--- config.mk ---
export PLATFORM = asap7
export DESIGN_NAME = agntd_seq
export DESIGN_NICKNAME = d
export VERILOG_FILES = /design/src/rtl/agntd_seq_pkg.sv /design/src/rtl/agntd_seq_cnt.sv /design/src/rtl/agntd_seq.sv
export SDC_FILE = /design/constraint.sdc
export NUM_CORES = 1
export LEC_CHECK = 0
export BUFFER_PORTS_ARGS = -buffer_cell BUFx2_ASAP7_75t_R
export CORE_MARGIN = 1
export CORE_UTILIZATION = 50
export CORNER = BC
export DETAILED_ROUTE_END_ITERATION = 6
export PLACE_DENSITY = 0.83
export SLEW_MARGIN = 30
export SYNTH_ARGS = -nofsm -noshare
export SYNTH_HDL_FRONTEND = slang
export SYNTH_SLANG_ARGS = --single-unit
--- constraint.sdc ---
# times in ps, capacitances in fF
create_clock -name clk -period 410 [get_ports clk]
set_input_delay 20.5 -clock clk [delete_from_list [all_inputs] [get_ports clk]]
set_output_delay 20.5 -clock clk [all_outputs]
set_load 1 [all_outputs]
--- src/rtl/agntd_seq_pkg.sv ---
// Shared definitions for the agntd_seq programmable step sequencer:
// FSM state encoding and the default period width / program depth.
package agntd_seq_pkg;

  localparam int AGNTD_W     = 11;
  localparam int AGNTD_DEPTH = 4;

  typedef enum logic [1:0] {
    ST_IDLE = 2'd0,
    ST_RUN  = 2'd1,
    ST_DONE = 2'd2
  } state_t;

endpackage

--- src/rtl/agntd_seq_cnt.sv ---
// W-bit loadable down-counter that stops at zero; clear beats load beats
// decrement, and zero flags the terminal value.
module agntd_seq_cnt #(
  parameter int W = 11
) (
  input  logic         clk,
  input  logic         rst_n,
  input  logic         clr,
  input  logic         load,
  input  logic [W-1:0] ld_val,
  input  logic         ce,
  output logic [W-1:0] q,
  output logic         zero
);

  logic [W-1:0] q_r;

  // Count register: clear, reload or saturating decrement.
  always_ff @(posedge clk or negedge rst_n) begin
    if (!rst_n) begin
      q_r <= {W{1'b0}};
    end else if (clr) begin
      q_r <= {W{1'b0}};
    end else if (load) begin
      q_r <= ld_val;
    end else if (ce && (q_r != {W{1'b0}})) begin
      q_r <= q_r - W'(1);
    end else begin
      q_r <= q_r;
    end
  end

  assign q    = q_r;
  assign zero = (q_r == {W{1'b0}});

endmodule

--- src/rtl/agntd_seq.sv ---
// Programmable multi-step period sequencer: DEPTH period slots run in order,
// one down-count per slot. Optional repeat mode built with AGNTD_SEQ_LOOP_EN.
module agntd_seq
  import agntd_seq_pkg::*;
#(
  parameter  int W     = AGNTD_W,
  parameter  int DEPTH = AGNTD_DEPTH,
  localparam int AW    = $clog2(DEPTH)
) (
  input  logic          clk,
  input  logic          rst_n,
  input  logic          ce,
  input  logic          wr_en,
  input  logic [AW-1:0] wr_addr,
  input  logic [W-1:0]  wr_data,
  input  logic [AW:0]   nsteps,
  input  logic          start,
  input  logic          stop,
  input  logic          loop,
  output logic [W-1:0]  q,
  output logic          tc,
  output logic [AW-1:0] step_idx,
  output logic          busy,
  output logic          done
);

  state_t        state_r, state_nxt_s;
  logic [W-1:0]  slot_r [DEPTH];
  logic [AW:0]   nsteps_r;
  logic [AW-1:0] step_r, step_nxt_s, step_inc_s, ld_idx_s;
  logic [W-1:0]  q_s, ld_val_s;
  logic          cnt_ld_s, cnt_clr_s, ns_ld_s, start_ok_s, last_s;
  logic          zero_s, tc_s, wrap_s, busy_r, done_r;

  // A programmed period of 0 still lasts one ce, so it reloads like 1.
  function automatic logic [W-1:0] ld_of(input logic [W-1:0] p);
    return (p == {W{1'b0}}) ? {W{1'b0}} : (p - W'(1));
  endfunction

`ifdef AGNTD_SEQ_LOOP_EN
  assign wrap_s = loop;
`else
  logic loop_unused_s;
  assign loop_unused_s = loop;
  assign wrap_s        = 1'b0;
`endif

  assign start_ok_s = start && !stop && (nsteps != {(AW+1){1'b0}}) &&
                      (nsteps <= (AW+1)'(DEPTH));
  assign last_s     = ({1'b0, step_r} == (nsteps_r - (AW+1)'(1)));
  assign step_inc_s = step_r + AW'(1);
  assign tc_s       = (state_r == ST_RUN) && ce && zero_s;
  // Slot read is the pre-edge value, so a coincident write loads the old period.
  assign ld_val_s   = ld_of(slot_r[ld_idx_s]);

  // Next-state, step and counter-control decode.
  always_comb begin
    state_nxt_s = state_r;
    step_nxt_s  = step_r;
    ld_idx_s    = {AW{1'b0}};
    cnt_ld_s    = 1'b0;
    cnt_clr_s   = 1'b0;
    ns_ld_s     = 1'b0;
    case (state_r)
      ST_IDLE: begin
        if (start_ok_s) begin
          state_nxt_s = ST_RUN;
          step_nxt_s  = {AW{1'b0}};
          cnt_ld_s    = 1'b1;
          ns_ld_s     = 1'b1;
        end else begin
          state_nxt_s = ST_IDLE;
        end
      end
      ST_RUN: begin
        if (stop) begin
          state_nxt_s = ST_IDLE;
          step_nxt_s  = {AW{1'b0}};
          cnt_clr_s   = 1'b1;
        end else if (tc_s && !last_s) begin
          step_nxt_s = step_inc_s;
          ld_idx_s   = step_inc_s;
          cnt_ld_s   = 1'b1;
        end else if (tc_s && wrap_s) begin
          step_nxt_s = {AW{1'b0}};
          cnt_ld_s   = 1'b1;
        end else if (tc_s) begin
          state_nxt_s = ST_DONE;
          step_nxt_s  = {AW{1'b0}};
        end else begin
          state_nxt_s = ST_RUN;
        end
      end
      ST_DONE: begin
        state_nxt_s = ST_IDLE;
      end
      default: begin
        state_nxt_s = ST_IDLE;
        step_nxt_s  = {AW{1'b0}};
        cnt_clr_s   = 1'b1;
      end
    endcase
  end

  // FSM, step index, sampled step count and status flags.
  always_ff @(posedge clk or negedge rst_n) begin
    if (!rst_n) begin
      state_r  <= ST_IDLE;
      step_r   <= {AW{1'b0}};
      nsteps_r <= {(AW+1){1'b0}};
      busy_r   <= 1'b0;
      done_r   <= 1'b0;
    end else begin
      state_r  <= state_nxt_s;
      step_r   <= step_nxt_s;
      nsteps_r <= ns_ld_s ? nsteps : nsteps_r;
      busy_r   <= (state_nxt_s == ST_RUN);
      done_r   <= (state_nxt_s == ST_DONE);
    end
  end

  // Program slots, writable in every state.
  always_ff @(posedge clk or negedge rst_n) begin
    if (!rst_n) begin
      for (int i = 0; i < DEPTH; i++) slot_r[i] <= {W{1'b0}};
    end else if (wr_en) begin
      slot_r[wr_addr] <= wr_data;
    end
  end

  agntd_seq_cnt #(.W(W)) u_cnt (
    .clk    (clk),
    .rst_n  (rst_n),
    .clr    (cnt_clr_s),
    .load   (cnt_ld_s),
    .ld_val (ld_val_s),
    .ce     (ce && (state_r == ST_RUN)),
    .q      (q_s),
    .zero   (zero_s)
  );

  assign q        = q_s;
  assign tc       = tc_s;
  assign step_idx = step_r;
  assign busy     = busy_r;
  assign done     = done_r;

endmodule
==> flow_metrics.tcl, run 1 <==
set metrics [dict create \
    grt_max_degree 63 \
    viasPerCell 6.907 \
    synth_warnings 1 \
    async_reset_ff_frac 1.000 \
    dp_slack_ps 68.57 \
    drtPass1Iterations 3 \
    ant_nets 0 \
    required_ps 452 \
    ys.flop_type "DFFASRHQNx1" \
    slew_headroom 0.5249 \
    fp.dieW_um 12.64 \
    clk_path_buf_depth 2 \
    cts_resized 0 \
    synth_largest_area_cell "DFFASRHQNx1" \
    cts.sinks 62 \
    reg2reg_depth 9 \
    overflow 0 \
    grt_first_pass_wirelength_mm 1.843 \
    grt_setup_unrepaired "false" \
    cp.arrival_ps 387 \
    final_util 0.6060 \
    dp.cells 558 \
    setup_violations 0 \
    hold_viol_final 0 \
    syn2layout_area_growth_pct 19.38 \
    endpoint_kind "flip-flop" \
    final.setup.tns_ps 0 \
    synth.distinct_cells 45 \
    outcome "completed" \
    hold_path.class "in -> async" \
    rows 39 \
    setup_slack_ps 64.97 \
    synth_seq_cells 62 \
    leakage_nw 32.92 \
    ios 39 \
    numCtsBuffers 9 \
    place.gp.congestion 0.5688 \
    clkTransAtPathRegs_ps 26 \
    die_area_sq_um 159.7 \
    r2r_setup_slack_ps 65 \
    ys_top_cells_by_area "DFFASRHQNx1, AO21x1, NOR2x1" \
    vdd_drop_max_mv 5.110 \
    synthCells 398 \
    layout.nets 554 \
    crit_fanout 10 \
    grt_usage 0.08695 \
    grt_pass1_vias 3844 \
    maxSlewViolCount 0 \
    io_buffers 37 \
    worst_slew_pin_slew_ps 152.0 \
    post-dp-hpwl_um 802 \
    cap_violations 0 \
    synth.top_cell.area_share 0.4155 \
    p_per_area_nw_per_um2 11000 \
    synth.avg_cell_area_sq_um 0.1421 \
    whs_ps 5.001 \
    start_kind "flip-flop" \
    drt_iter0_drc 77 \
    finalCriticalPeriod_ps 345.0 \
    wire_per_inst_um 1.836 \
    cts_tree "done" \
    max_clock_freq_mhz 2898 \
    layout-drive-gt1-share 0.3246 \
    cts_root_buf "BUFx2" \
    drt-total-wl_mm 1.127 \
    hold_buffers 32 \
    final.period_utilization 0.8415 \
    core_sq_um 111.5 \
    ys_seq_area_frac 0.4155 \
    via_count 4241 \
    insertion_delay_ps 47 \
    crit_type "reg -> reg" \
    diodes 0 \
    clock_skew_ps 3.950 \
    drc 0 \
    h-tree-depth 3 \
    fin_cells 614 \
    dieHeight_um 12.64 \
    synth_area_sq_um 56.57 \
    start_util 0.5076 \
    postCtsSetupRepairBufs 0 \
]
## cells in the final DEF, fill, tap and decap left out, types with 4 or more instances in the layout
| master | n |
|---|---|
| AND4x1 | 11 |
| OA31x2 | 4 |
| AO32x1 | 9 |
| OA211x2 | 7 |
| DFFASRHQNx1 | 62 |
| OA21x2 | 12 |
| OR3x1 | 6 |
| AO21x1 | 62 |
| AND2x2 | 18 |
| OAI21x1 | 8 |
| BUFx2 | 85 |
| NOR2x1 | 52 |
| AO22x1 | 11 |
| XNOR2x2 | 9 |
| TIEHIx1 | 62 |
| INVx1 | 29 |
| NAND2x1 | 18 |
| AND3x1 | 19 |
## cell usage after synthesis (4+ instances only)
| cell | count |
|---|---|
| BUFx2 | 10 |
| NAND2x1 | 18 |
| OR3x1 | 6 |
| AND4x1 | 11 |
| NOR2x1 | 52 |
| INVx1 | 29 |
| OA21x2 | 12 |
| XNOR2x2 | 9 |
| AO22x1 | 11 |
| OA211x2 | 7 |
| DFFASRHQNx1 | 62 |
| BUFx6f | 4 |
| OAI21x1 | 8 |
| AND3x1 | 19 |
| AO32x1 | 9 |
| AND2x2 | 18 |
| OA31x2 | 4 |
| AO21x1 | 62 |
## layout make-up
| type | instances | area (sq um) |
|---|---|---|
| inverters | 33 | 1.575 |
| clock buffers | 12 | 1.137 |
| well taps | 78 | 2.274 |
| clock inverters | 4 | 0.3499 |
| tie cells | 62 | 2.712 |
| flip-flops and latches | 62 | 23.50 |
| multi-input cells | 286 | 29.93 |
| fillers | 556 | 43.92 |
| repair buffers | 77 | 6.051 |
## cells by family (layout without fill, tap and decap cells)
kind of cell,count (synthesis),after routing,synth area share
and+or+nand+nor,150,150,0.2526
AOI/OAI and AO/OA,123,123,0.2394
DFF,62,62,0.4155
buffers and inverters,49,126,0.05464
xor gates and xnor gates,13,13,0.03711
other,1,62,0.0007732
## worst paths after layout
| check | end | from |
|---|---|---|
| min in group clk | done | ce |
| worst max-delay path | u_cnt.q[6] | step_idx[0] |
| max in group asynchronous | slot_r[28] | rst_n |
| worst max register to register | u_cnt.q[6] | step_idx[0] |
| worst min-delay path | step_idx[1] | rst_n |
| worst min register to register | slot_r[3] | slot_r[3] |
## sequential cells by signal, summed over array words and instances (netlist names)
signal	count
done	1
nsteps_r	3
slot_r	44
state_r	1
step_idx	2
u_cnt.q	11
## power by group
part / leakage [nW] / internal, mW / total [mW] / switching (mW)
Clock: 1.08 / 0.0660 / 0.156 / 0.0898
Sequential: 7.06 / 0.250 / 0.296 / 0.0455
Combinational: 24.8 / 0.156 / 0.291 / 0.135
Total: 32.9 / 0.473 / 0.743 / 0.271
## per-layer routing
layer,vias up,GRT usage,wire length [um]
M1,1607,-,-
M2,2338,0.2085,414
M3,261,0.1704,564
M4,35,0.02516,115
M5,0,0.02268,31
M6,0,0,0
M7,-,0,0
## metrics by stage
step                      instance area (sq um)  power (mW)
after floorplan                           59.24      0.5312
after global placement                    62.69      0.5761
after detailed placement                  62.69      0.5805
after CTS                                 66.51      0.7397
after global routing                      67.53      0.7690
final                                     67.53      0.7432
## worst max-delay path, cell delays in order, from the launching register on
cell,delay [ps]
DFFASRHQNx1,73
AND4x1,60
AND2x2,26
AND3x2,28
AO221x1,34
AND3x2,29
AND5x2,33
AO21x2,23
OAI21x1,7
OA211x2,25
No activity file was read; power rests on OpenSTA's default activity.
==> run 2, diff against run 1 <==
--- a/config.mk
+++ b/config.mk
@@ -5,12 +5,13 @@
 export SDC_FILE = /design/constraint.sdc
 export NUM_CORES = 1
 export LEC_CHECK = 0
+export ABC_AREA = 1
 export BUFFER_PORTS_ARGS = -buffer_cell BUFx2_ASAP7_75t_R
 export CORE_MARGIN = 1
 export CORE_UTILIZATION = 50
 export CORNER = BC
 export DETAILED_ROUTE_END_ITERATION = 6
-export PLACE_DENSITY = 0.83
+export PLACE_DENSITY = 0.85
 export SLEW_MARGIN = 30
 export SYNTH_ARGS = -nofsm -noshare
 export SYNTH_HDL_FRONTEND = slang
==> constraint.sdc (replaced) <==
# times in ps, capacitances in fF
create_clock -name clk -period 290 [get_ports clk]
set_input_delay 14.5 -clock clk [delete_from_list [all_inputs] [get_ports clk]]
set_output_delay 14.5 -clock clk [all_outputs]
set_load 1 [all_outputs]
==> run 2 against run 1 <==
  * Largest power group is now combinational cells
  * First-iteration DRC count shrank 18%
  * Final area up 16%
  * Sequential share of layout area shrank 4.8 points
  * The flow now finishes with violations (negative setup slack)
  * Maximum frequency rose by 9.3%
  * Total power rose by 76%
  * Area after synthesis up 6.0%
  * Worst hold slack worse by 1.8 ps
  * Sequential cell count did not move
  * Final cell count is 21% higher
==> flow_metrics.tcl, run 2 <==
set metrics [dict create \
    clock_skew_ps 2.998 \
    crit_type "reg -> reg" \
    grt_usage 0.09159 \
    clk_path_buf_depth 2 \
    drt-total-wl_mm 1.204 \
    outcome "finished, violations left" \
    grt_first_pass_wirelength_mm 2.006 \
    fp.dieW_um 12.95 \
    core_sq_um 117.8 \
    r2r-start "nsteps_r[1]" \
    maxSlewViolCount 0 \
    wl_m3_um 617 \
    yosysMostFrequentCell "INVx1" \
    ys_top_cells_by_count "INVx1, DFFASRHQNx1, NAND2x1, NOR2x1, AO21x1" \
    ys_top_cells_by_area "DFFASRHQNx1, NAND2x1, NOR2x1" \
    numCtsBuffers 9 \
    crit_family "simple AND/OR/NAND/NOR gates" \
    start_kind "flip-flop" \
    top_register "slot_r" \
    largest_reg_flops 44 \
    grt_max_degree 63 \
    violations "negative setup slack" \
    diodes 0 \
    final_cell_mix "BUFx2, BUFx3, INVx1" \
    final_util 0.6656 \
    synth_area_sq_um 59.94 \
    via_count 4551 \
    final_common_cell "BUFx2" \
    final.period_utilization 1.088 \
    synth_seq_cells 62 \
    layout-drive-gt1-share 0.3519 \
    setup_slack_ps -25.53 \
    m3_usage 0.1882 \
    wire_per_inst_um 1.616 \
    synth.avg_cell_area_sq_um 0.1309 \
    critical_path.most_common_cell "OAI21x1" \
    hold_path.startpoint "wr_data[0]" \
    async_reset_ff_frac 1.000 \
    ant_nets 0 \
    synth.distinct_cells 28 \
    cts.sinks 62 \
    endpoint_kind "flip-flop" \
    cts_root_buf "BUFx4" \
    rows 40 \
    globalRoutem4Util 0.02584 \
    synth_warnings 1 \
    h-tree-depth 3 \
    wl_m4_um 113 \
    drt_iter0_drc 63 \
    nFillCells 582 \
    path_cells "BUFx6f > AND2x4 > OAI21x1 > NAND2x1 > NAND2x1 > NAND2x2 > NOR2x2 > NAND2x2 > INVx2 > AO21x1 > OAI21x1 > NOR2x1 > INVx1 > NOR3x1 > AOI21x1 > BUFx6f > AOI21x1 > OAI21x1" \
    overflow 0 \
    hold_path.class "in -> reg" \
    hold_viol_final 0 \
    max_clock_freq_mhz 3169 \
    ys.flop_type "DFFASRHQNx1" \
    finalCriticalPeriod_ps 315.5 \
    slew_headroom 0.5136 \
    place.gp.congestion 0.5627 \
    drtPass1Iterations 4 \
    max_stage_delay_ps 48 \
    viasPerCell 6.109 \
    synthCells 458 \
    crit_buf_inv 4 \
    crit_fanout 7 \
    setup_violations 11 \
    cp.arrival_ps 348 \
    busiest_layer "M2" \
    insertion_delay_ps 47 \
    grt_pass1_vias 4277 \
    layout.nets 683 \
    ys_seq_area_frac 0.3921 \
    cap_violations 0 \
    cts_tree "done" \
    io_buffers 37 \
    leakage_nw 43.66 \
    synth.top_cell.area_share 0.3921 \
    dieHeight_um 12.95 \
    ios 39 \
    p_per_area_nw_per_um2 16730 \
    whs_ps 3.204 \
    post-dp-hpwl_um 889.7 \
    worst_slew_pin_slew_ps 155.6 \
    start_util 0.5088 \
    vdd_drop_max_mv 8.765 \
    dp_slack_ps -27.88 \
    final.setup.tns_ps -246.9 \
    syn2layout_area_growth_pct 30.82 \
    critPathLaunch "nsteps_r[1]" \
    grt_setup_unrepaired "true" \
    m2_usage 0.2125 \
    required_ps 322 \
    wl_m2_um 454 \
    crit_slowest_cell "DFFASRHQNx1" \
    clkTransAtPathRegs_ps 17 \
    drc 0 \
    die_area_sq_um 167.7 \
    power_mw 1.312 \
    synth_largest_area_cell "DFFASRHQNx1" \
]
-- run 2: changes by cell type after synthesis, moves of 6 or more --
cell	change
AND3x1	-7
AND4x1	-8
AO21x1	-16
AO22x1	-11
AO32x1	-9
AOI21x1	+27
INVx1	+37
NAND2x1	+39
OA211x2	-6
OA21x2	+8
OAI21x1	+28
-- run 2: through the flow --
stage                     instance area (sq um)  std cells
after floorplan                           62.61        519
after global placement                    72.64        688
after detailed placement                  72.64        688
after CTS                                 77.35        737
after global routing                      78.41        745
final                                     78.41        745
-- run 2: metal layers --
layer / up-vias / part of all wire
M3: 221 / 0.51
M4: 25 / 0.094
M6: 0 / 0
M7: - / 0
M1: 1802 / -
M2: 2503 / 0.38
M5: 0 / 0.015
-- run 2: final timing paths --
path	cells after the start	slack, ps	end
worst min register to register	2	49	slot_r[16]
min in group asynchronous	5	9	u_cnt.q[1]
worst min-delay path	4	3	slot_r[11]
max in group asynchronous	6	229	slot_r[40]
worst max-delay path	18	-26	u_cnt.q[2]
worst max register to register	18	-26	u_cnt.q[2]
-- run 2: kinds of logic after synthesis --
family                 Yosys count  synth area share
AND/OR/NAND/NOR                164            0.2664
flip-flops                      62            0.3921
buffers and inverters           84           0.07127
other                            1         0.0007297
XOR/XNOR                        12           0.03211
AO/OA/AOI/OAI                  135            0.2374
-- run 2: cell type report --
| cell class | instances | area (sq um) | area share |
|---|---|---|---|
| Multi-Input combinational cell | 313 | 32.72 | 0.4173 |
| Clock inverter | 4 | 0.3353 | 0.004277 |
| Sequential cell | 62 | 23.50 | 0.2997 |
| Timing Repair Buffer | 143 | 12.28 | 0.1566 |
| Inverter | 69 | 3.076 | 0.03923 |
| Clock buffer | 12 | 1.458 | 0.01859 |
| Tap cell | 80 | 2.333 | 0.02975 |
| Tie cell | 62 | 2.712 | 0.03459 |
-- run 2: power by group --
part	switching, mW	internal [mW]
registers	0.0503	0.356
clock network	0.127	0.133
logic	0.323	0.322
-- run 2: repair_timing --
item / CTS / global route
gates cloned: 2 / 0
endpoints found under the hold margin: 37 / 30
hold buffers: 27 / 4
endpoints found under the setup margin: 11 / 11
gates resized for setup: 8 / 1
pin swaps: 17 / 11
setup buffers: 4 / 2
-- run 2: worst min-delay path, stage by stage --
cell	delay (ps)
BUFx2	11
BUFx2	13
AND3x1	12
AO21x1	12
